This run uses the IHP SG13G2 PDK with a modified .lib file. The gates' delay, capacitance and power values were changed, so the results differ from those of the original IHP SG13G2. The other PDK files (.lef, .gds, wire RC) are unchanged.

## src/rtl/trace_pkg.sv

```systemverilog
// Shared types for the commit trace buffer: record kinds, the trace record
// layout, the buffer FSM states and the commit classifier.
package trace_pkg;

    // Width of the instruction index stored inside each record.
    localparam int TRACE_CNT_W = 32;

    typedef enum logic [2:0] {
        KIND_REG   = 3'd0,
        KIND_LOAD  = 3'd1,
        KIND_STORE = 3'd2,
        KIND_OTHER = 3'd3,
        KIND_HALT  = 3'd4
    } rec_kind_e;

    typedef struct packed {
        rec_kind_e               kind;
        logic [TRACE_CNT_W-1:0]  inum;
        logic [15:0]             pc;
        logic [15:0]             a;
        logic [15:0]             b;
        logic [15:0]             addr;
    } trace_rec_t;

    typedef enum logic [1:0] {
        ST_RUN   = 2'd0,
        ST_DRAIN = 2'd1,
        ST_DONE  = 2'd2
    } trace_state_e;

    // A regfile write always wins (load vs. ALU op), then halt, then store.
    function automatic rec_kind_e classify(input logic reg_write,
                                           input logic mem_read,
                                           input logic mem_write,
                                           input logic halt);
        rec_kind_e kind;
        if (reg_write) begin
            if (mem_read) kind = KIND_LOAD;
            else          kind = KIND_REG;
        end else if (halt) begin
            kind = KIND_HALT;
        end else if (mem_write) begin
            kind = KIND_STORE;
        end else begin
            kind = KIND_OTHER;
        end
        return kind;
    endfunction

endpackage

```

## src/rtl/trace_fifo.sv

```systemverilog
// Synchronous FIFO of trace records. The last free slot is held back for a
// record flagged i_reserved (the HALT record), so a halt is never lost even
// when ordinary records are being dropped. The head entry is read
// combinationally so a record pushed into an empty FIFO is visible right
// after the push edge.
module trace_fifo
    import trace_pkg::*;
#(
    parameter int DEPTH = 16
) (
    input  logic                       clk,
    input  logic                       rst_n,
    input  logic                       i_push,
    input  logic                       i_reserved,
    input  trace_rec_t                 i_data,
    input  logic                       i_pop,
    output trace_rec_t                 o_head,
    output logic                       o_empty,
    output logic [$clog2(DEPTH):0]     o_count,
    output logic                       o_accept,
    output logic                       o_pop_done
);

    localparam int PTR_W = $clog2(DEPTH);
    localparam logic [PTR_W:0] LAST_FREE = (PTR_W+1)'(DEPTH - 1);
    localparam logic [PTR_W:0] FULL_CNT  = (PTR_W+1)'(DEPTH);

    trace_rec_t         r_mem [DEPTH];
    logic [PTR_W-1:0]   r_wr_ptr;
    logic [PTR_W-1:0]   r_rd_ptr;
    logic [PTR_W:0]     r_count;

    logic               w_pop;
    logic               w_accept;

    // Ordinary records may only fill up to DEPTH-1 entries unless a pop frees
    // a slot on the same edge; reserved records may take the final slot.
    always_comb begin
        w_pop    = i_pop && (r_count != '0);
        w_accept = i_push && (w_pop || (r_count < LAST_FREE) ||
                              (i_reserved && (r_count < FULL_CNT)));
    end

    // Record storage; no reset so it maps onto plain memory.
    always_ff @(posedge clk) begin
        if (w_accept) begin
            r_mem[r_wr_ptr] <= i_data;
        end
    end

    // Pointers wrap naturally at DEPTH; count tracks simultaneous push/pop.
    always_ff @(posedge clk) begin
        if (!rst_n) begin
            r_wr_ptr <= '0;
            r_rd_ptr <= '0;
            r_count  <= '0;
        end else begin
            if (w_accept) r_wr_ptr <= r_wr_ptr + 1'b1;
            if (w_pop)    r_rd_ptr <= r_rd_ptr + 1'b1;
            case ({w_accept, w_pop})
                2'b10:   r_count <= r_count + 1'b1;
                2'b01:   r_count <= r_count - 1'b1;
                default: r_count <= r_count;
            endcase
        end
    end

    assign o_head     = r_mem[r_rd_ptr];
    assign o_empty    = (r_count == '0);
    assign o_count    = r_count;
    assign o_accept   = w_accept;
    assign o_pop_done = w_pop;

endmodule

```

## src/rtl/commit_trace_buffer.sv

```systemverilog
// Commit trace buffer for the 16-bit single-cycle cpu. Every edge in RUN
// retires one instruction: it is classified, numbered and queued as a trace
// record that drains over a valid/ready stream. A HALT record moves the FSM
// to DRAIN, and once the queue empties the block sits in DONE until reset.
// Build option: define TRACE_SKIP_OTHER_EN to count but not queue
// branch/NOP (OTHER) instructions.
module commit_trace_buffer
    import trace_pkg::*;
#(
    parameter int DEPTH = 16,
    parameter int CNT_W = TRACE_CNT_W
) (
    input  logic              clk,
    input  logic              rst_n,
    input  logic [15:0]       c_pc,
    input  logic [15:0]       c_inst,
    input  logic              c_reg_write,
    input  logic [3:0]        c_wr_reg,
    input  logic [15:0]       c_wr_data,
    input  logic              c_mem_read,
    input  logic              c_mem_write,
    input  logic [15:0]       c_mem_addr,
    input  logic [15:0]       c_mem_data,
    input  logic              c_halt,
    output logic              rec_valid,
    input  logic              rec_ready,
    output logic [2:0]        rec_kind,
    output logic [CNT_W-1:0]  rec_inum,
    output logic [15:0]       rec_pc,
    output logic [15:0]       rec_a,
    output logic [15:0]       rec_b,
    output logic [15:0]       rec_addr,
    output logic [CNT_W-1:0]  cycle_count,
    output logic [CNT_W-1:0]  inst_count,
    output logic              overflow,
    output logic              done
);

    localparam int PTR_W = $clog2(DEPTH);

    trace_state_e       r_state;
    trace_state_e       w_state_next;
    logic               w_done;

    logic [CNT_W-1:0]   r_cycle_count;
    logic [CNT_W-1:0]   r_inst_count;
    logic               r_overflow;

    rec_kind_e          w_kind;
    trace_rec_t         w_rec;
    trace_rec_t         w_head;
    logic               w_retire;
    logic               w_push;
    logic               w_is_halt;
    logic               w_pop;
    logic               w_accept;
    logic               w_pop_done;
    logic               w_empty;
    logic               w_valid;
    logic [PTR_W:0]     w_count;

    // The instruction word is not part of the record.
    logic               w_unused_inst;
    assign w_unused_inst = ^c_inst;

    // Classify the committing instruction and assemble its record.
    always_comb begin
        w_kind    = classify(c_reg_write, c_mem_read, c_mem_write, c_halt);
        w_is_halt = (w_kind == KIND_HALT);
        w_rec      = '0;
        w_rec.kind = w_kind;
        w_rec.inum = TRACE_CNT_W'(r_inst_count);
        w_rec.pc   = c_pc;
        case (w_kind)
            KIND_REG: begin
                w_rec.a = {12'b0, c_wr_reg};
                w_rec.b = c_wr_data;
            end
            KIND_LOAD: begin
                w_rec.a    = {12'b0, c_wr_reg};
                w_rec.b    = c_wr_data;
                w_rec.addr = c_mem_addr;
            end
            KIND_STORE: begin
                w_rec.a = c_mem_addr;
                w_rec.b = c_mem_data;
            end
            default: begin
                w_rec.a = '0;
            end
        endcase
    end

    // Only RUN retires instructions; OTHER may be filtered out of the queue.
    always_comb begin
        w_retire = (r_state == ST_RUN);
`ifdef TRACE_SKIP_OTHER_EN
        w_push   = w_retire && (w_kind != KIND_OTHER);
`else
        w_push   = w_retire;
`endif
        w_valid  = !w_empty && (r_state != ST_DONE);
        w_pop    = w_valid && rec_ready;
    end

    trace_fifo #(
        .DEPTH      (DEPTH)
    ) u_fifo (
        .clk        (clk),
        .rst_n      (rst_n),
        .i_push     (w_push),
        .i_reserved (w_is_halt),
        .i_data     (w_rec),
        .i_pop      (w_pop),
        .o_head     (w_head),
        .o_empty    (w_empty),
        .o_count    (w_count),
        .o_accept   (w_accept),
        .o_pop_done (w_pop_done)
    );

    // FSM state register.
    always_ff @(posedge clk) begin
        if (!rst_n) r_state <= ST_RUN;
        else        r_state <= w_state_next;
    end

    // FSM next state: halt queued -> drain; last record popped -> done.
    always_comb begin
        w_state_next = r_state;
        w_done       = 1'b0;
        case (r_state)
            ST_RUN: begin
                if (w_push && w_is_halt && w_accept) w_state_next = ST_DRAIN;
            end
            ST_DRAIN: begin
                if (w_pop_done && (w_count == (PTR_W+1)'(1))) w_state_next = ST_DONE;
            end
            ST_DONE: begin
                w_done = 1'b1;
            end
            default: begin
                w_state_next = ST_RUN;
            end
        endcase
    end

    // Saturating counters and the sticky drop flag.
    always_ff @(posedge clk) begin
        if (!rst_n) begin
            r_cycle_count <= '0;
            r_inst_count  <= '0;
            r_overflow    <= 1'b0;
        end else begin
            if ((r_state != ST_DONE) && (r_cycle_count != '1))
                r_cycle_count <= r_cycle_count + 1'b1;
            if (w_retire && (r_inst_count != '1))
                r_inst_count <= r_inst_count + 1'b1;
            if (w_push && !w_accept)
                r_overflow <= 1'b1;
        end
    end

    // Record outputs read as zero whenever no record is being offered.
    always_comb begin
        rec_valid = w_valid;
        rec_kind  = w_valid ? w_head.kind : 3'd0;
        rec_inum  = w_valid ? CNT_W'(w_head.inum) : '0;
        rec_pc    = w_valid ? w_head.pc   : 16'h0000;
        rec_a     = w_valid ? w_head.a    : 16'h0000;
        rec_b     = w_valid ? w_head.b    : 16'h0000;
        rec_addr  = w_valid ? w_head.addr : 16'h0000;
    end

    assign cycle_count = r_cycle_count;
    assign inst_count  = r_inst_count;
    assign overflow    = r_overflow;
    assign done        = w_done;

endmodule

```

## config.mk

```make
export PLATFORM = ihp-sg13g2
export DESIGN_NAME = commit_trace_buffer
export DESIGN_NICKNAME = d
export VERILOG_FILES = /design/src/rtl/trace_pkg.sv /design/src/rtl/trace_fifo.sv /design/src/rtl/commit_trace_buffer.sv
export SDC_FILE = /design/constraint.sdc
export NUM_CORES = 1
export LEC_CHECK = 0
export ABC_AREA = 1
export BUFFER_PORTS_ARGS = -buffer_cell sg13g2_buf_2
export CORE_ASPECT_RATIO = 1.75
export CORE_UTILIZATION = 30
export DETAILED_ROUTE_END_ITERATION = 16
export LIB_FILES = /design/modified/sg13g2_stdcell_typ_1p20V_25C.lib
export PLACE_DENSITY = 0.44
export SLEW_MARGIN = 10
export SYNTH_ARGS = -nofsm -noshare
export SYNTH_HDL_FRONTEND = slang
export SYNTH_HIERARCHICAL = 1
export SYNTH_SLANG_ARGS = --single-unit
export TNS_END_PERCENT = 5
```

## constraint.sdc

```tcl
create_clock -name clk -period 1.8 [get_ports clk]
set_clock_uncertainty 0.05 [all_clocks]
set_input_delay 0.27 -clock clk [delete_from_list [all_inputs] [get_ports clk]]
set_output_delay 0.27 -clock clk [all_outputs]
set_load 0.005 [all_outputs]
```

## ihp-sg13g2_excerpts/config.mk

```make
# From ihp-sg13g2/config.mk (excerpt)
# A value set with ?= is a default, which the design's own settings replace.
export DONT_USE_CELLS += \
sg13g2_lgcp_1 \
sg13g2_sighold \
sg13g2_slgcp_1 \
sg13g2_dfrbp_2
export CORE_MARGIN ?= 17.5
export PLACE_DENSITY ?= 0.65
export MIN_ROUTING_LAYER    ?= Metal2
export MAX_ROUTING_LAYER    ?= Metal5
```

## ihp-sg13g2_excerpts/tech.lef

```lef
# From ihp-sg13g2/lef/sg13g2_tech.lef (excerpt)
LAYER Metal1
  TYPE ROUTING ;
  DIRECTION HORIZONTAL ;
  PITCH 0.42 ;
  WIDTH 0.16 ;
END Metal1
LAYER Metal2
  TYPE ROUTING ;
  DIRECTION VERTICAL ;
  PITCH 0.48 ;
  WIDTH 0.20 ;
END Metal2
LAYER Metal3
  TYPE ROUTING ;
  DIRECTION HORIZONTAL ;
  PITCH 0.42 ;
  WIDTH 0.20 ;
END Metal3
LAYER Metal4
  TYPE ROUTING ;
  DIRECTION VERTICAL ;
  PITCH 0.48 ;
  WIDTH 0.20 ;
END Metal4
LAYER Metal5
  TYPE ROUTING ;
  DIRECTION HORIZONTAL ;
  PITCH 0.42 ;
  WIDTH 0.20 ;
END Metal5
# From ihp-sg13g2/lef/sg13g2_stdcell.lef (excerpt)
SITE CoreSite
  CLASS CORE ;
  SIZE 0.48 BY 3.78 ;
END CoreSite
```

## ihp-sg13g2_excerpts/setRC.tcl

```tcl
# From ihp-sg13g2/setRC.tcl (excerpt)
# kohm/um and pF/um, for estimates until the routed wires are extracted.
set_layer_rc -layer Metal2 -resistance 2.53519E-03 -capacitance 1.69121E-04
set_layer_rc -layer Metal3 -resistance 1.54329E-03 -capacitance 1.82832E-04
set_layer_rc -layer Metal4 -resistance 6.31424E-04 -capacitance 1.66454E-04
set_layer_rc -layer Metal5 -resistance 6.84051E-04 -capacitance 8.57431E-05
set_wire_rc -signal -resistance 2.07259E-03 -capacitance 1.73072E-04
set_wire_rc -clock -resistance 2.48603E-03 -capacitance 1.44812E-04
```

## ihp-sg13g2_excerpts/modified/cells.lib

```liberty
/* modified .lib: these are not the original PDK's values */
/* Excerpt of the modified library that the flow read. It holds, for a selection of cell families,
   the type with the most total area after synthesis (run 1). Some cells of the worst setup path
   after synthesis (run 1) are included. Some of that path's arcs have their delay table, with only
   the index points near the path's slews and loads. The other tables are samples, cut to their
   first index points. Other cells, attributes and tables are omitted. */
/* /design/modified/sg13g2_stdcell_typ_1p20V_25C.lib (modified) */
library (sg13g2_stdcell_typ_1p20V_25C) {
  delay_model : table_lookup;
  capacitive_load_unit (1,pf);
  leakage_power_unit : "1pW";
  time_unit : "1ns";
  voltage_unit : "1V";
  nom_voltage : 1.2;
  power_lut_template (POWER_7x7ds1) {
    variable_1 : input_transition_time;
    variable_2 : total_output_net_capacitance;
  }
  lu_table_template (TIMING_DELAY_7x7ds1) {
    variable_1 : input_net_transition;
    variable_2 : total_output_net_capacitance;
  }
  power_lut_template (passive_POWER_7x1ds1) {
    variable_1 : input_transition_time;
  }
  cell (sg13g2_a21oi_1) {
    area : 9.072;
    cell_leakage_power : 148.82;
    pin (Y) {
      direction : "output";
      function : "!((A1*A2)+B1)";
    }
    pin (A1) {
      direction : "input";
      capacitance : 0.00235086;
      rise_capacitance : 0.00232902;
      fall_capacitance : 0.0023727;
    }
    pin (A2) {
      direction : "input";
      capacitance : 0.0023786;
      rise_capacitance : 0.00241474;
      fall_capacitance : 0.00234246;
    }
    pin (B1) {
      direction : "input";
      capacitance : 0.00224507;
      rise_capacitance : 0.00230006;
      fall_capacitance : 0.00219008;
    }
  }
  cell (sg13g2_a21oi_2) {
    area : 14.5152;
    pin (Y) {
      direction : "output";
      function : "!((A1*A2)+B1)";
      timing () {
        related_pin : "A1";
        timing_sense : negative_unate;
        timing_type : combinational;
        cell_fall (TIMING_DELAY_7x7ds1) {
          index_1 ("0.0966, 0.174, 0.3294");
          index_2 ("0.001, 0.0468");
          values ( \
            "0.0522536, 0.144041", \
            "0.0661455, 0.174241", \
            "0.0852374, 0.222111" \
          );
        }
      }
    }
    pin (A1) {
      direction : "input";
      capacitance : 0.00453417;
      rise_capacitance : 0.00449133;
      fall_capacitance : 0.00457701;
    }
    pin (A2) {
      direction : "input";
      capacitance : 0.00474262;
      rise_capacitance : 0.00481366;
      fall_capacitance : 0.00467158;
    }
    pin (B1) {
      direction : "input";
      capacitance : 0.00439929;
      rise_capacitance : 0.00450969;
      fall_capacitance : 0.00428888;
    }
  }
  cell (sg13g2_and3_1) {
    area : 12.7008;
    cell_leakage_power : 190.661;
    pin (X) {
      direction : "output";
      function : "(A*B*C)";
      timing () {
        related_pin : "A";
        timing_sense : positive_unate;
        timing_type : combinational;
        cell_rise (TIMING_DELAY_7x7ds1) {
          index_1 ("0.0186, 0.0966, 0.174");
          index_2 ("0.001, 0.0234");
          values ( \
            "0.0988904, 0.182059", \
            "0.13387, 0.2176", \
            "0.159334, 0.244752" \
          );
        }
      }
    }
    pin (A) {
      direction : "input";
      capacitance : 0.00213;
      rise_capacitance : 0.00212402;
      fall_capacitance : 0.00213598;
    }
    pin (B) {
      direction : "input";
      capacitance : 0.0021121;
      rise_capacitance : 0.00214749;
      fall_capacitance : 0.00207672;
    }
    pin (C) {
      direction : "input";
      capacitance : 0.00211888;
      rise_capacitance : 0.00216435;
      fall_capacitance : 0.00207341;
    }
  }
  cell (sg13g2_buf_8) {
    area : 23.5872;
    cell_leakage_power : 824.301;
    pin (X) {
      direction : "output";
      function : "A";
      timing () {
        related_pin : "A";
        timing_sense : positive_unate;
        timing_type : combinational;
        cell_fall (TIMING_DELAY_7x7ds1) {
          index_1 ("0.0186, 0.0966, 0.174");
          index_2 ("0.001, 0.1872, 0.312");
          values ( \
            "0.0573671, 0.117011, 0.149515", \
            "0.0911802, 0.151925, 0.184483", \
            "0.113693, 0.176407, 0.208979" \
          );
        }
      }
    }
    pin (A) {
      direction : "input";
      capacitance : 0.00582473;
      rise_capacitance : 0.00592202;
      fall_capacitance : 0.00572745;
    }
  }
  cell (sg13g2_dfrbpq_1) {
    area : 48.9888;
    cell_leakage_power : 724.933;
    pin (Q) {
      direction : "output";
      function : "IQ";
      timing () {
        related_pin : "CLK";
        timing_sense : non_unate;
        timing_type : rising_edge;
        cell_rise (TIMING_DELAY_7x7ds1) {
          index_1 ("0.0186, 0.0966");
          index_2 ("0.001, 0.0234, 0.039");
          values ( \
            "0.129739, 0.183891, 0.219844", \
            "0.160923, 0.215553, 0.251601" \
          );
        }
      }
    }
    pin (CLK) {
      direction : "input";
      capacitance : 0.00196647;
      rise_capacitance : 0.00210824;
      fall_capacitance : 0.00180108;
      internal_power () {
        rise_power (passive_POWER_7x1ds1) {
          index_1 ("0.0186, 0.0966, 0.174");
          values ( \
            "0.00607574, 0.00586328, 0.00587779" \
          );
        }
      }
    }
    pin (D) {
      direction : "input";
      capacitance : 0.00100793;
      rise_capacitance : 0.00100077;
      fall_capacitance : 0.0010151;
    }
    pin (RESET_B) {
      direction : "input";
      capacitance : 0.00361153;
      rise_capacitance : 0.00361858;
      fall_capacitance : 0.00360565;
    }
    ff (IQ,IQN) {
      clear : "RESET_B'";
      clocked_on : "CLK";
      next_state : "D";
    }
  }
  cell (sg13g2_inv_1) {
    area : 5.4432;
    cell_leakage_power : 83.1642;
    pin (Y) {
      direction : "output";
      function : "!(A)";
      timing () {
        related_pin : "A";
        timing_sense : negative_unate;
        timing_type : combinational;
        cell_rise (TIMING_DELAY_7x7ds1) {
          index_1 ("0.0186, 0.0966, 0.174");
          index_2 ("0.001, 0.0234");
          values ( \
            "0.0162461, 0.0670686", \
            "0.0314684, 0.100629", \
            "0.0390728, 0.127214" \
          );
        }
      }
    }
    pin (A) {
      direction : "input";
      capacitance : 0.00220794;
      rise_capacitance : 0.00224778;
      fall_capacitance : 0.0021681;
    }
  }
  cell (sg13g2_mux2_1) {
    area : 18.144;
    cell_leakage_power : 189.681;
    pin (X) {
      direction : "output";
      function : "(!S*A0)+(S*A1)";
      timing () {
        related_pin : "A0";
        timing_sense : positive_unate;
        timing_type : combinational;
        cell_rise (TIMING_DELAY_7x7ds1) {
          index_1 ("0.0186, 0.0966");
          index_2 ("0.001, 0.0234");
          values ( \
            "0.0482127, 0.0913093", \
            "0.0698852, 0.113185" \
          );
        }
      }
    }
    pin (A0) {
      direction : "input";
      capacitance : 0.00255811;
      rise_capacitance : 0.00259717;
      fall_capacitance : 0.00251903;
    }
    pin (A1) {
      direction : "input";
      capacitance : 0.00265384;
      rise_capacitance : 0.00269275;
      fall_capacitance : 0.00261493;
    }
    pin (S) {
      direction : "input";
      capacitance : 0.00464629;
      rise_capacitance : 0.00468886;
      fall_capacitance : 0.00460371;
    }
  }
  cell (sg13g2_nand2_1) {
    area : 7.2576;
    cell_leakage_power : 109.682;
    pin (Y) {
      direction : "output";
      function : "!(A*B)";
      internal_power () {
        related_pin : "B";
        rise_power (POWER_7x7ds1) {
          index_1 ("0.0186, 0.0966");
          index_2 ("0.001, 0.0234, 0.039");
          values ( \
            "0.00111253, 0.00119667, 0.0011826", \
            "0.00102552, 0.00111903, 0.001122" \
          );
        }
      }
    }
    pin (A) {
      direction : "input";
      capacitance : 0.00207787;
      rise_capacitance : 0.0021079;
      fall_capacitance : 0.00204784;
    }
    pin (B) {
      direction : "input";
      capacitance : 0.00214425;
      rise_capacitance : 0.00222914;
      fall_capacitance : 0.00205934;
    }
  }
  cell (sg13g2_nand3_1) {
    area : 9.072;
    pin (Y) {
      direction : "output";
      function : "!(A*B*C)";
      timing () {
        related_pin : "A";
        timing_sense : negative_unate;
        timing_type : combinational;
        cell_fall (TIMING_DELAY_7x7ds1) {
          index_1 ("0.0186, 0.0966");
          index_2 ("0.001, 0.0234");
          values ( \
            "0.0426117, 0.174836", \
            "0.067338, 0.210569" \
          );
        }
      }
    }
    pin (A) {
      direction : "input";
      capacitance : 0.00207343;
      rise_capacitance : 0.00209933;
      fall_capacitance : 0.00204754;
    }
    pin (B) {
      direction : "input";
      capacitance : 0.00216683;
      rise_capacitance : 0.00224274;
      fall_capacitance : 0.00209093;
    }
    pin (C) {
      direction : "input";
      capacitance : 0.002145;
      rise_capacitance : 0.00223218;
      fall_capacitance : 0.00205782;
    }
  }
  cell (sg13g2_nor2_1) {
    area : 7.2576;
    cell_leakage_power : 101.996;
    pin (Y) {
      direction : "output";
      function : "!(A+B)";
    }
    pin (A) {
      direction : "input";
      capacitance : 0.00261498;
      rise_capacitance : 0.00259047;
      fall_capacitance : 0.00263949;
    }
    pin (B) {
      direction : "input";
      capacitance : 0.00251039;
      rise_capacitance : 0.00257378;
      fall_capacitance : 0.00244699;
    }
  }
  cell (sg13g2_nor2_2) {
    area : 10.8864;
    pin (Y) {
      direction : "output";
      function : "!(A+B)";
      timing () {
        related_pin : "A";
        timing_sense : negative_unate;
        timing_type : combinational;
        cell_fall (TIMING_DELAY_7x7ds1) {
          index_1 ("0.0186, 0.0966, 0.174");
          index_2 ("0.001, 0.0234");
          values ( \
            "0.0210439, 0.045227", \
            "0.043512, 0.0818497", \
            "0.0561491, 0.106611" \
          );
        }
      }
    }
    pin (A) {
      direction : "input";
      capacitance : 0.00499086;
      rise_capacitance : 0.00495154;
      fall_capacitance : 0.00503017;
    }
    pin (B) {
      direction : "input";
      capacitance : 0.00481972;
      rise_capacitance : 0.00494596;
      fall_capacitance : 0.00469346;
    }
  }
  cell (sg13g2_o21ai_1) {
    area : 9.072;
    cell_leakage_power : 135.505;
    pin (Y) {
      direction : "output";
      function : "!((A1+A2)*B1)";
      timing () {
        related_pin : "A1";
        timing_sense : negative_unate;
        timing_type : combinational;
        cell_rise (TIMING_DELAY_7x7ds1) {
          index_1 ("0.0186, 0.0966, 0.174");
          index_2 ("0.001, 0.0234");
          values ( \
            "0.0588205, 0.196792", \
            "0.0839065, 0.225308", \
            "0.100218, 0.249713" \
          );
        }
      }
      internal_power () {
        related_pin : "B1";
        rise_power (POWER_7x7ds1) {
          index_1 ("0.0186, 0.0966, 0.174");
          index_2 ("0.001, 0.0234, 0.039");
          values ( \
            "0.00132913, 0.00173218, 0.0017262", \
            "0.00120876, 0.00154695, 0.00157753", \
            "0.00132513, 0.00143342, 0.00154043" \
          );
        }
      }
    }
    pin (A1) {
      direction : "input";
      capacitance : 0.00300068;
      rise_capacitance : 0.00308312;
      fall_capacitance : 0.00291824;
    }
    pin (A2) {
      direction : "input";
      capacitance : 0.00297313;
      rise_capacitance : 0.00313951;
      fall_capacitance : 0.00280676;
    }
    pin (B1) {
      direction : "input";
      capacitance : 0.00285657;
      rise_capacitance : 0.00293666;
      fall_capacitance : 0.00277648;
    }
  }
  cell (sg13g2_tiehi) {
    area : 7.2576;
    cell_leakage_power : 48.7755;
    pin (L_HI) {
      direction : "output";
      function : "1";
    }
  }
  cell (sg13g2_xnor2_1) {
    area : 14.5152;
    cell_leakage_power : 266.831;
    pin (Y) {
      direction : "output";
      function : "!(A^B)";
      timing () {
        related_pin : "A";
        timing_sense : non_unate;
        timing_type : combinational;
        cell_rise (TIMING_DELAY_7x7ds1) {
          index_1 ("0.0186, 0.0966");
          index_2 ("0.001, 0.0234, 0.039");
          values ( \
            "0.0407971, 0.139811, 0.20726", \
            "0.0614534, 0.163937, 0.231659" \
          );
        }
      }
    }
    pin (A) {
      direction : "input";
      capacitance : 0.00539692;
      rise_capacitance : 0.00542878;
      fall_capacitance : 0.00536506;
    }
    pin (B) {
      direction : "input";
      capacitance : 0.00488478;
      rise_capacitance : 0.00490523;
      fall_capacitance : 0.00486433;
    }
  }
}
```

(results with the modified .lib)
The excerpt's cells in the synthesized netlist (run 1)
{"lib_cell": "dfrbpq_1", "n": 1668, "total_area_um2": 81713.3}
{"lib_cell": "o21ai_1", "n": 1844, "total_area_um2": 16728.8}
{"lib_cell": "nand2_1", "n": 1516, "total_area_um2": 11002.5}
{"lib_cell": "a21oi_1", "n": 1166, "total_area_um2": 10578.0}
{"lib_cell": "buf_8", "n": 183, "total_area_um2": 4316.5}
{"lib_cell": "nor2_1", "n": 499, "total_area_um2": 3621.5}
{"lib_cell": "inv_1", "n": 624, "total_area_um2": 3396.6}
{"lib_cell": "a21oi_2", "n": 133, "total_area_um2": 1930.5}
{"lib_cell": "nor2_2", "n": 135, "total_area_um2": 1469.7}
{"lib_cell": "nand3_1", "n": 121, "total_area_um2": 1097.7}
{"lib_cell": "xnor2_1", "n": 21, "total_area_um2": 304.8}
{"lib_cell": "mux2_1", "n": 11, "total_area_um2": 199.6}
{"lib_cell": "and3_1", "n": 8, "total_area_um2": 101.6}
{"lib_cell": "tiehi", "n": 2, "total_area_um2": 14.5}
{"lib_cell": "other types (21)", "n": 1532, "total_area_um2": 17412.3}
{"lib_cell": "all cells", "n": 9463, "total_area_um2": 153887.9}

Worst setup path after synthesis (run 1), arc by arc
No wires, ideal clock.
{"block": "synth_path_start", "path_type": "register to register", "launch_clock_arrival_ns": 0.0000}
{"lib_cell": "dfrbpq_1", "pins": "CLK to Q", "edge_in_out": "rise to rise", "input_transition_ns": 0.0000, "fanout": 5, "load_pF": 0.0182, "cell_delay_ns": 0.1638, "out_arrival_ns": 0.1638}
{"lib_cell": "nand2_2", "pins": "A to Y", "edge_in_out": "rise to fall", "input_transition_ns": 0.0691, "fanout": 3, "load_pF": 0.0120, "cell_delay_ns": 0.0665, "out_arrival_ns": 0.2304}
{"lib_cell": "nor3_2", "pins": "C to Y", "edge_in_out": "fall to rise", "input_transition_ns": 0.0540, "fanout": 3, "load_pF": 0.0092, "cell_delay_ns": 0.0842, "out_arrival_ns": 0.3146}
{"lib_cell": "nand4_1", "pins": "A to Y", "edge_in_out": "rise to fall", "input_transition_ns": 0.0875, "fanout": 3, "load_pF": 0.0095, "cell_delay_ns": 0.1462, "out_arrival_ns": 0.4608}
{"lib_cell": "nor3_2", "pins": "C to Y", "edge_in_out": "fall to rise", "input_transition_ns": 0.1418, "fanout": 3, "load_pF": 0.0063, "cell_delay_ns": 0.0923, "out_arrival_ns": 0.5531}
{"lib_cell": "nand4_1", "pins": "A to Y", "edge_in_out": "rise to fall", "input_transition_ns": 0.0838, "fanout": 1, "load_pF": 0.0046, "cell_delay_ns": 0.1058, "out_arrival_ns": 0.6589}
{"lib_cell": "nor3_2", "pins": "C to Y", "edge_in_out": "fall to rise", "input_transition_ns": 0.0942, "fanout": 4, "load_pF": 0.0116, "cell_delay_ns": 0.1050, "out_arrival_ns": 0.7639}
{"lib_cell": "nand4_1", "pins": "A to Y", "edge_in_out": "rise to fall", "input_transition_ns": 0.1045, "fanout": 1, "load_pF": 0.0046, "cell_delay_ns": 0.1122, "out_arrival_ns": 0.8761}
{"lib_cell": "nor3_2", "pins": "C to Y", "edge_in_out": "fall to rise", "input_transition_ns": 0.0971, "fanout": 1, "load_pF": 0.0021, "cell_delay_ns": 0.0665, "out_arrival_ns": 0.9427}
{"lib_cell": "nand3_1", "pins": "A to Y", "edge_in_out": "rise to fall", "input_transition_ns": 0.0561, "fanout": 3, "load_pF": 0.0115, "cell_delay_ns": 0.1190, "out_arrival_ns": 1.0617}
{"lib_cell": "nor3_2", "pins": "C to Y", "edge_in_out": "fall to rise", "input_transition_ns": 0.1176, "fanout": 5, "load_pF": 0.0134, "cell_delay_ns": 0.1176, "out_arrival_ns": 1.1793}
{"lib_cell": "a21oi_2", "pins": "A1 to Y", "edge_in_out": "rise to fall", "input_transition_ns": 0.1166, "fanout": 6, "load_pF": 0.0225, "cell_delay_ns": 0.1008, "out_arrival_ns": 1.2801}
{"lib_cell": "buf_8", "pins": "A to X", "edge_in_out": "fall to fall", "input_transition_ns": 0.0789, "fanout": 10, "load_pF": 0.0414, "cell_delay_ns": 0.0966, "out_arrival_ns": 1.3767}
{"lib_cell": "a21oi_2", "pins": "A1 to Y", "edge_in_out": "fall to rise", "input_transition_ns": 0.0298, "fanout": 1, "load_pF": 0.0050, "cell_delay_ns": 0.0476, "out_arrival_ns": 1.4243}
{"lib_cell": "nor2_2", "pins": "A to Y", "edge_in_out": "rise to fall", "input_transition_ns": 0.0399, "fanout": 1, "load_pF": 0.0010, "cell_delay_ns": 0.0272, "out_arrival_ns": 1.4516}
{"block": "synth_capture", "t_arrival_ns": 1.4516, "t_required_ns": 1.6537, "setup_slack_ns": 0.2021}

(results with the modified .lib)
==> results by group, run 1 <==
Global route
  – Congestion Overflow GR: 0
  – Pin count of the biggest net entering global routing: 9
  – First-pass GRT wire length: just under 600 mm
  – All-Layer GR Usage: 8.931%
  – Antenna violations before repair: 4
  – Via count of the first global-routing pass: just over 70k

CTS
  – CTS tree: done
  – Total clock buffers created by CTS: 250
  – Clock Latency Late Sink: ~0.35 ns
  – CTS clk-pin slew, worst paths: around 0.020 ns
  – Clk sink count: between 1.5k and 2k
  – CTS max path bufs: 4
  – Root Driver: buf_16
  – H-tree Lvls: 5

Synth
  – Dominant cell type by area after synthesis: dfrbpq_1
  – Post-synth top cells: o21ai_1, dfrbpq_1, nand2_1, a21oi_1, inv_1
  – Mapped Area: 153,900 um2
  – Synth Register Bits: about 1.7k
  – Syn. warnings: 4
  – Sequential area share after synthesis: between 50% and 60%
  – Distinct cell type count after synthesis: 35
  – Syn Area/Cell: approximately 16 um2
  – Syn Inst Count: around 9.5k
  – Top-count cell post-synth: o21ai_1
  – Top FF cell, synth: dfrbpq_1
  – Area contributors post-synth: dfrbpq_1, o21ai_1, nand2_1
  – Share of the synthesized area in the top cell type: about 53%

Cells and area
  – Fraction of layout cells with a size suffix above 1: 16.74%
  – Area of the multi-input gates: approximately 55,000 um2
  – Area grow syn2layout: 22.16%
  – Fin nets: 12.64k
  – Seq. cell area: around 82,000 um2
  – Layout Cells excl Fill: 12.57k
  – Fill count: roughly 33k

Placed design
  – Final GP Congestion: around 0.50
  – Placed insts: approximately 12k
  – DP HPWL: 317.9 mm
  – IO Port Bufs: 240

Die
  – IO Pins: 257
  – Number of placement rows: 250
  – Die Area: around 570,000 um2
  – Chip Width: between 500 and 600 um
  – Die height: ~980 um
  – Tapcells: 0
  – Initial Util: a little under a third
  – Core footprint: between 500,000 and 600,000 um2

Detailed routing
  – Total number of vias: 71.81k
  – First-pass DRT Iterations: 5
  – Vias/cell: between 5 and 6
  – Residual DRC: 0
  – Iteration-0 DRC Markers: 3,809
  – Routed Wire Length: 404.5 mm
  – DR WL/cell: 32.19 um
  – Routed Antenna Nets: 0

Timing
  – Setup tns final: -5.356 ns
  – Pins over their fanout limit: 0
  – Final hold violation count: 0
  – Fin. max-slew vios: 0
  – RSZ-0062 raised after global routing: yes
  – Worst slew pin tran: 0.3537 ns
  – Final setup fails: ~110
  – Post-route setup slack: -0.1358 ns
  – Relative slew margins: between 80% and 90%
  – Min Tclk post-route: 1.936 ns
  – Final Cycle Share: 107.5%
  – Fmax: between 500 and 600 MHz

Setup path
  – CP Capture Type: primary output
  – Critical path type: flip-flop to primary output
  – Required @ worst endpoint: about 1.5 ns
  – Startpoint types: flip-flop
  – Worst-path maximum fanout: 7
  – Crit path arrival time: 1.62 ns
  – Reg2Reg Depth: 19

Power and ir drop
  – Static leakage: ~19,000 nW
  – Peak VDD IR: roughly 11 mV
  – Combinational power share: roughly 28%
  – Pwr/cell area: roughly 440 nW/um2
  – Sequential group share of total power: a little over two fifths
  – Sw frac: between 30% and 40%
  – P_int: 56.84 mW
  – Clock power share: a little under a third
  – NetSw: around 25 mW

Status
  – Outcome: finished, violations left
  – Violated checks: negative setup slack

Run
  – # Max-Cap Violations: 0

Worst hold path
  – Hold crit path type: flip-flop to flip-flop
  – Worst hold path cell count: 1
## repair_timing
action,CTS,global route
cloned,0,0
endpoints found under the hold margin,159,0
hold buffers,29,0
endpoints found under the setup margin,278,644
setup buffers,13,40
pin swaps,57,99
gates resized for setup,661,355
## area by class of cell
cell class,instances,share of cell area (%)
Antenna cell,3,0.008686
Tie cell,1668,6.439
Clock buffer,265,6.394
Inverter,630,1.849
Sequential cell,1668,43.47
Timing Repair Buffer,2157,12.39
Clock inverter,1,0.005791
Multi-Input combinational cell,6174,29.45
## path summary, 6_finish.rpt
path	startpoint	slack (ns)	endpoint
worst max-delay path	flip-flop	-0.14	rec_addr[10]
worst min-delay path	u_fifo/r_rd_ptr[3]	0.17	u_fifo/r_rd_ptr[3]
worst max register to register	inst_count[1]	-0.12	inst_count[6]
worst min register to register	u_fifo/r_rd_ptr[3]	0.17	u_fifo/r_rd_ptr[3]
## power groups by stage
stage / registers (mW) / logic, mW / clock network, mW
after floorplan: 33.9 / 11.8 / 0
after global placement: 34.5 / 20.0 / 0
after detailed placement: 34.6 / 20.1 / 0
after CTS: 34.4 / 21.9 / 25.4
after global routing: 34.8 / 25.9 / 26.8
final: 34.4 / 22.6 / 25.0
## per-stage QoR
| step | instance area (um2) | setup WS, ns | util [%] | hold slack, ns | power (mW) |
|---|---|---|---|---|---|
| after floorplan | 166000 | 0.2021 | - | 0.1522 | 45.64 |
| after global placement | 168700 | -0.2988 | 32.99 | 0.1633 | 54.51 |
| after detailed placement | 168700 | -0.3346 | 32.99 | 0.1691 | 54.72 |
| after CTS | 185000 | -0.3950 | 36.19 | 0.001885 | 81.77 |
| after global routing | 188000 | -0.5043 | 36.77 | 0.006838 | 87.57 |
| final | 188000 | -0.1358 | 36.77 | 0.1718 | 82.01 |
## critical path, cell delays in order, from the launching register on
cell and delay (ns):
dfrbpq_2 0.16, buf_8 0.07, buf_2 0.07, buf_16 0.07, buf_16 0.07, buf_8 0.06
buf_16 0.07, buf_8 0.07, buf_8 0.07, a21oi_2 0.05, o21ai_1 0.04, nand3_1 0.04
nand2_1 0.05, o21ai_1 0.11, buf_2 0.10, nor2b_2 0.08, buf_2 0.07
## cells by family after synthesis
group | Yosys count | synth area share [%]
buf+inv | 1619 | 11.45
xor+xnor | 25 | 0.2358
flops | 1668 | 53.10
other cells | 2 | 0.009432
compound gates | 3288 | 20.21
mux | 11 | 0.1297
simple gates | 2850 | 14.86
## state kept, by name (all words and copies together), names as in the netlist, named ones only
register	flops
overflow	1
cycle_count	32
r_state	2
u_fifo/r_mem	1584
u_fifo/o_count	5
u_fifo/r_rd_ptr	4
u_fifo/r_wr_ptr	4
inst_count	32
## routing by layer
layer	wire, um	global-route usage, %	part of all wire, %
Metal3	160900	12.96	40
Metal2	232900	23.62	58
Metal4	10620	0.1297	2.6
Metal5	59	0	0.015
## placed cells by master (no fill, tap or decap), drive strengths merged, types with 4 or more instances in the layout
cell | netlist | final
xor2 | 4 | 4
a22oi | 60 | 60
dfrbpq | 1668 | 1668
buf | 989 | 2393
xnor2 | 21 | 21
nand3b | 4 | 4
inv | 630 | 631
o21ai | 1844 | 1844
mux2 | 11 | 11
a221oi | 75 | 75
nor2 | 634 | 634
a21o | 10 | 10
nor4 | 4 | 4
dlygate4sd3 | 0 | 29
nand3 | 121 | 121
nand2b | 87 | 87
nand2 | 1682 | 1682
tiehi | 2 | 1668
and3 | 8 | 8
a21oi | 1299 | 1299
nor3 | 113 | 113
nor2b | 185 | 185
nand4 | 9 | 9
Power figures use the tool's default switching activity.
==> run 2: changes to the inputs <==
--- a/config.mk
+++ b/config.mk
@@ -5,7 +5,6 @@
 export SDC_FILE = /design/constraint.sdc
 export NUM_CORES = 1
 export LEC_CHECK = 0
-export ABC_AREA = 1
 export BUFFER_PORTS_ARGS = -buffer_cell sg13g2_buf_2
 export CORE_ASPECT_RATIO = 1.75
 export CORE_UTILIZATION = 30
(results with the modified .lib)
==> results by group, run 2 <==
Status
  – Outcome: finished, violations left
  – Violated checks: negative setup slack

Placed design
  – Final GP Congestion: 0.4807 (-4.4%)
  – IO Port Bufs: 240 (unchanged)
  – DP HPWL: 256.1 mm (-19%)
  – Placed insts: 7,733 (-37%)

Global route
  – Via count of the first global-routing pass: 52.97k (-26%)
  – Antenna violations before repair: 4 (unchanged)
  – All-Layer GR Usage: 7.802% (-1.1 points)
  – Congestion Overflow GR: 0 (unchanged)
  – First-pass GRT wire length: 472.7 mm (-18%)
  – Pin count of the biggest net entering global routing: 9 (unchanged)

Setup path
  – Reg2Reg Depth: 12 (-7)
  – Crit path arrival time: 1.53 ns (-0.09 ns)
  – CP Capture Type: primary output
  – Startpoint types: flip-flop
  – Critical path type: flip-flop to primary output
  – R2r setup slk: -0.02 ns (+0.10 ns)
  – Worst-path maximum fanout: 6 (-1)
  – Required @ worst endpoint: 1.48 ns (about the same)

Detailed routing
  – First-pass DRT Iterations: 4 (-1)
  – Total number of vias: 47.27k (-34%)
  – Metal4 wire length: 1.536 mm (-86%)
  – Residual DRC: 0 (unchanged)
  – Iteration-0 DRC Markers: 1,692 (-56%)
  – Metal2 wire length: 189.9 mm (-18%)
  – WL Metal3: 142.4 mm (-11%)
  – Vias/cell: 5.800 (+1.5%)
  – Routed Antenna Nets: 0 (unchanged)
  – Routed Wire Length: 333.9 mm (-17%)
  – DR WL/cell: 40.97 um (+27%)

Synth
  – Post-synthesis xor/xnor area fraction: 0.1187% (-0.12 points)
  – Syn. warnings: 4 (unchanged)
  – Share of the synthesized area in the top cell type: 55.70% (+2.6 points)
  – Syn Inst Count: 5,312 (-44%)
  – Post-synthesis compound-gate area fraction: 1.856% (-18 points)
  – Post-synth top cells: dfrbpq_1, mux2_1, mux4_1, buf_1, a22oi_1
  – Largest family of logic cells by synthesized area: multiplexers
  – Top-count cell post-synth: dfrbpq_1
  – Dominant cell type by area after synthesis: dfrbpq_1
  – Mapped Area: 146,700 um2 (-4.7%)
  – Syn Area/Cell: 27.62 um2 (+70%)
  – Synth Register Bits: 1,668 (unchanged)
  – Sequential area share after synthesis: 55.70% (+2.6 points)
  – Post-synthesis simple-gate area fraction: 4.000% (-11 points)
  – Mux cell area share after synthesis: 30.06% (+30 points)
  – Top FF cell, synth: dfrbpq_1
  – Area contributors post-synth: dfrbpq_1, mux2_1, mux4_1
  – Distinct cell type count after synthesis: 40 (+14%)

Timing
  – Fin. max-slew vios: 0 (unchanged)
  – Final hold violation count: 0 (unchanged)
  – Final setup fails: 28 (-74%)
  – Worst slew pin tran: 0.5636 ns (+0.2098 ns)
  – Min Tclk post-route: 1.849 ns (-0.08712 ns)
  – Relative slew margins: 77.52% (-8.4 points)
  – RSZ-0062 raised after global routing: yes
  – Fmax: 540.9 MHz (+4.7%)
  – Hold slack: 0.1756 ns (+0.003787 ns)
  – Post-route setup slack: -0.04873 ns (+0.08712 ns)
  – Final Cycle Share: 102.7% (-4.8 points)
  – Pins over their fanout limit: 0 (unchanged)

Power and ir drop
  – Post-layout total power: 66.19 mW (-19%)
  – Peak VDD IR: 14.31 mV (+30%)
  – Pwr/cell area: 368.4 nW/um2 (-16%)
  – Static leakage: 17,990 nW (-4.6%)

Die
  – Core footprint: 487,000 um2 (-4.7%)
  – Initial Util: 30.12% (about the same)
  – IO Pins: 257 (unchanged)
  – Tapcells: 0 (unchanged)
  – Chip Width: 563.6 um (-2.2%)
  – Die Area: 541,100 um2 (-4.4%)
  – Number of placement rows: 244 (-2.4%)
  – Die height: 960.1 um (-2.3%)

CTS
  – Clk sink count: 1,668 (unchanged)
  – Total clock buffers created by CTS: 250 (unchanged)
  – CTS max path bufs: 4 (unchanged)
  – Root Driver: buf_16
  – H-tree Lvls: 5 (unchanged)
  – CTS clk-pin slew, worst paths: 0.02 ns (about the same)
  – Clock Latency Late Sink: 0.35 ns (about the same)
  – CTS tree: done

Cells and area
  – Most frequent cells in the layout: tiehi, dfrbpq_1, mux2_1
  – Fin util: 36.89% (+0.11 points)
  – Layout Cells excl Fill: 8,150 (-35%)
  – Area grow syn2layout: 22.46%
  – Fin nets: 8,225 (-35%)
  – Max reg flops: 1,584 (unchanged)
  – Fraction of layout cells with a size suffix above 1: 17.09% (+0.35 points)
  – ANT cells: 0 (-3)
  – Commonest non-fill, non-tap cell in the layout: tiehi
  – Largest Register: u_fifo/r_mem

Worst hold path
  – Worst hold path cell count: 4 (+3)
  – Hold crit path type: input pin to flip-flop

Run
  – # Max-Cap Violations: 0 (unchanged)
## run 2: cell types whose count changed in the layout (fill, tap and decap cells not counted), moves of 203 or more
| cell | before | now |
|---|---|---|
| mux4_1 | 0 | 396 |
| buf_1 | 924 | 566 |
| mux2_1 | 11 | 1599 |
| a21oi_2 | 203 | 0 |
| nor2_1 | 483 | 120 |
| buf_2 | 871 | 606 |
| a21oi_1 | 1096 | 44 |
| nand2_1 | 1494 | 57 |
| o21ai_1 | 1844 | 65 |
| inv_1 | 620 | 52 |
## run 2: power breakdown
| part | internal, mW | switching [mW] |
|---|---|---|
| Clock | 15.4 | 9.48 |
| Sequential | 30.1 | 1.08 |
| Combinational | 6.04 | 4.06 |
| Total | 51.5 | 14.6 |
## run 2: routing by layer
layer / track usage [%] / up-vias / part of all wire (%)
Metal1: - / 25100 / -
Metal2: 19.71 / 21960 / 57
Metal3: 12.13 / 209 / 43
Metal4: 0.02190 / 6 / 0.46
Metal5: 0 / - / 0.013
## run 2: layout make-up
class | count | area (um2)
fill | 29420 | 307300
sequential | 1668 | 81720
clock buffer | 265 | 12020
tie | 1668 | 12110
multi-input combinational | 2914 | 53440
inverter | 51 | 283.0
clock inverter | 3 | 18.14
timing repair buffer | 1581 | 20060
## run 2: cell families (layout without fill, tap and decap cells)
group / after synthesis / in the layout
other cells: 2 / 1668
mux: 1995 / 1995
xor+xnor: 12 / 12
compound gates: 268 / 268
flops: 1668 / 1668
simple gates: 639 / 639
buf+inv: 728 / 1900
## run 2: final timing paths
| kind | startpoint | end |
|---|---|---|
| max | flip-flop | rec_a[15] |
| min | c_mem_data[12] | u_fifo/r_mem[2][28] |
| max reg2reg | u_fifo/o_count[3] | u_fifo/r_mem[5][45] |
| min reg2reg | u_fifo/r_mem[8][19] | u_fifo/r_mem[8][19] |
## run 2: timing repair
action / CTS / global route
endpoints found under the hold margin: 105 / 10
endpoints found under the setup margin: 1263 / 1564
pin swaps: 85 / 77
hold buffers: 28 / 6
setup buffers: 85 / 35
gates resized for setup: 695 / 351
## run 2: critical path, cell delays in order, from the launching register on
cell and delay (ns):
dfrbpq_2 0.17, buf_1 0.07, buf_8 0.08, buf_16 0.07
buf_16 0.06, mux4_1 0.12, or2_1 0.04, o21ai_1 0.07
nor3_2 0.22, buf_1 0.11, and2_1 0.08, buf_2 0.07
## run 2: through the flow
| stage | worst slack (ns) | TNS, ns | instance area [um2] |
|---|---|---|---|
| floorplan | 0.1132 | 0 | 158800 |
| global placement | -0.4545 | -192.97 | 158700 |
| detailed placement | -0.4679 | -218.74 | 158700 |
| CTS | -0.3321 | -146.45 | 177000 |
| global route | -0.3606 | -91.69 | 179600 |
| finish | -0.04873 | -0.3521 | 179600 |
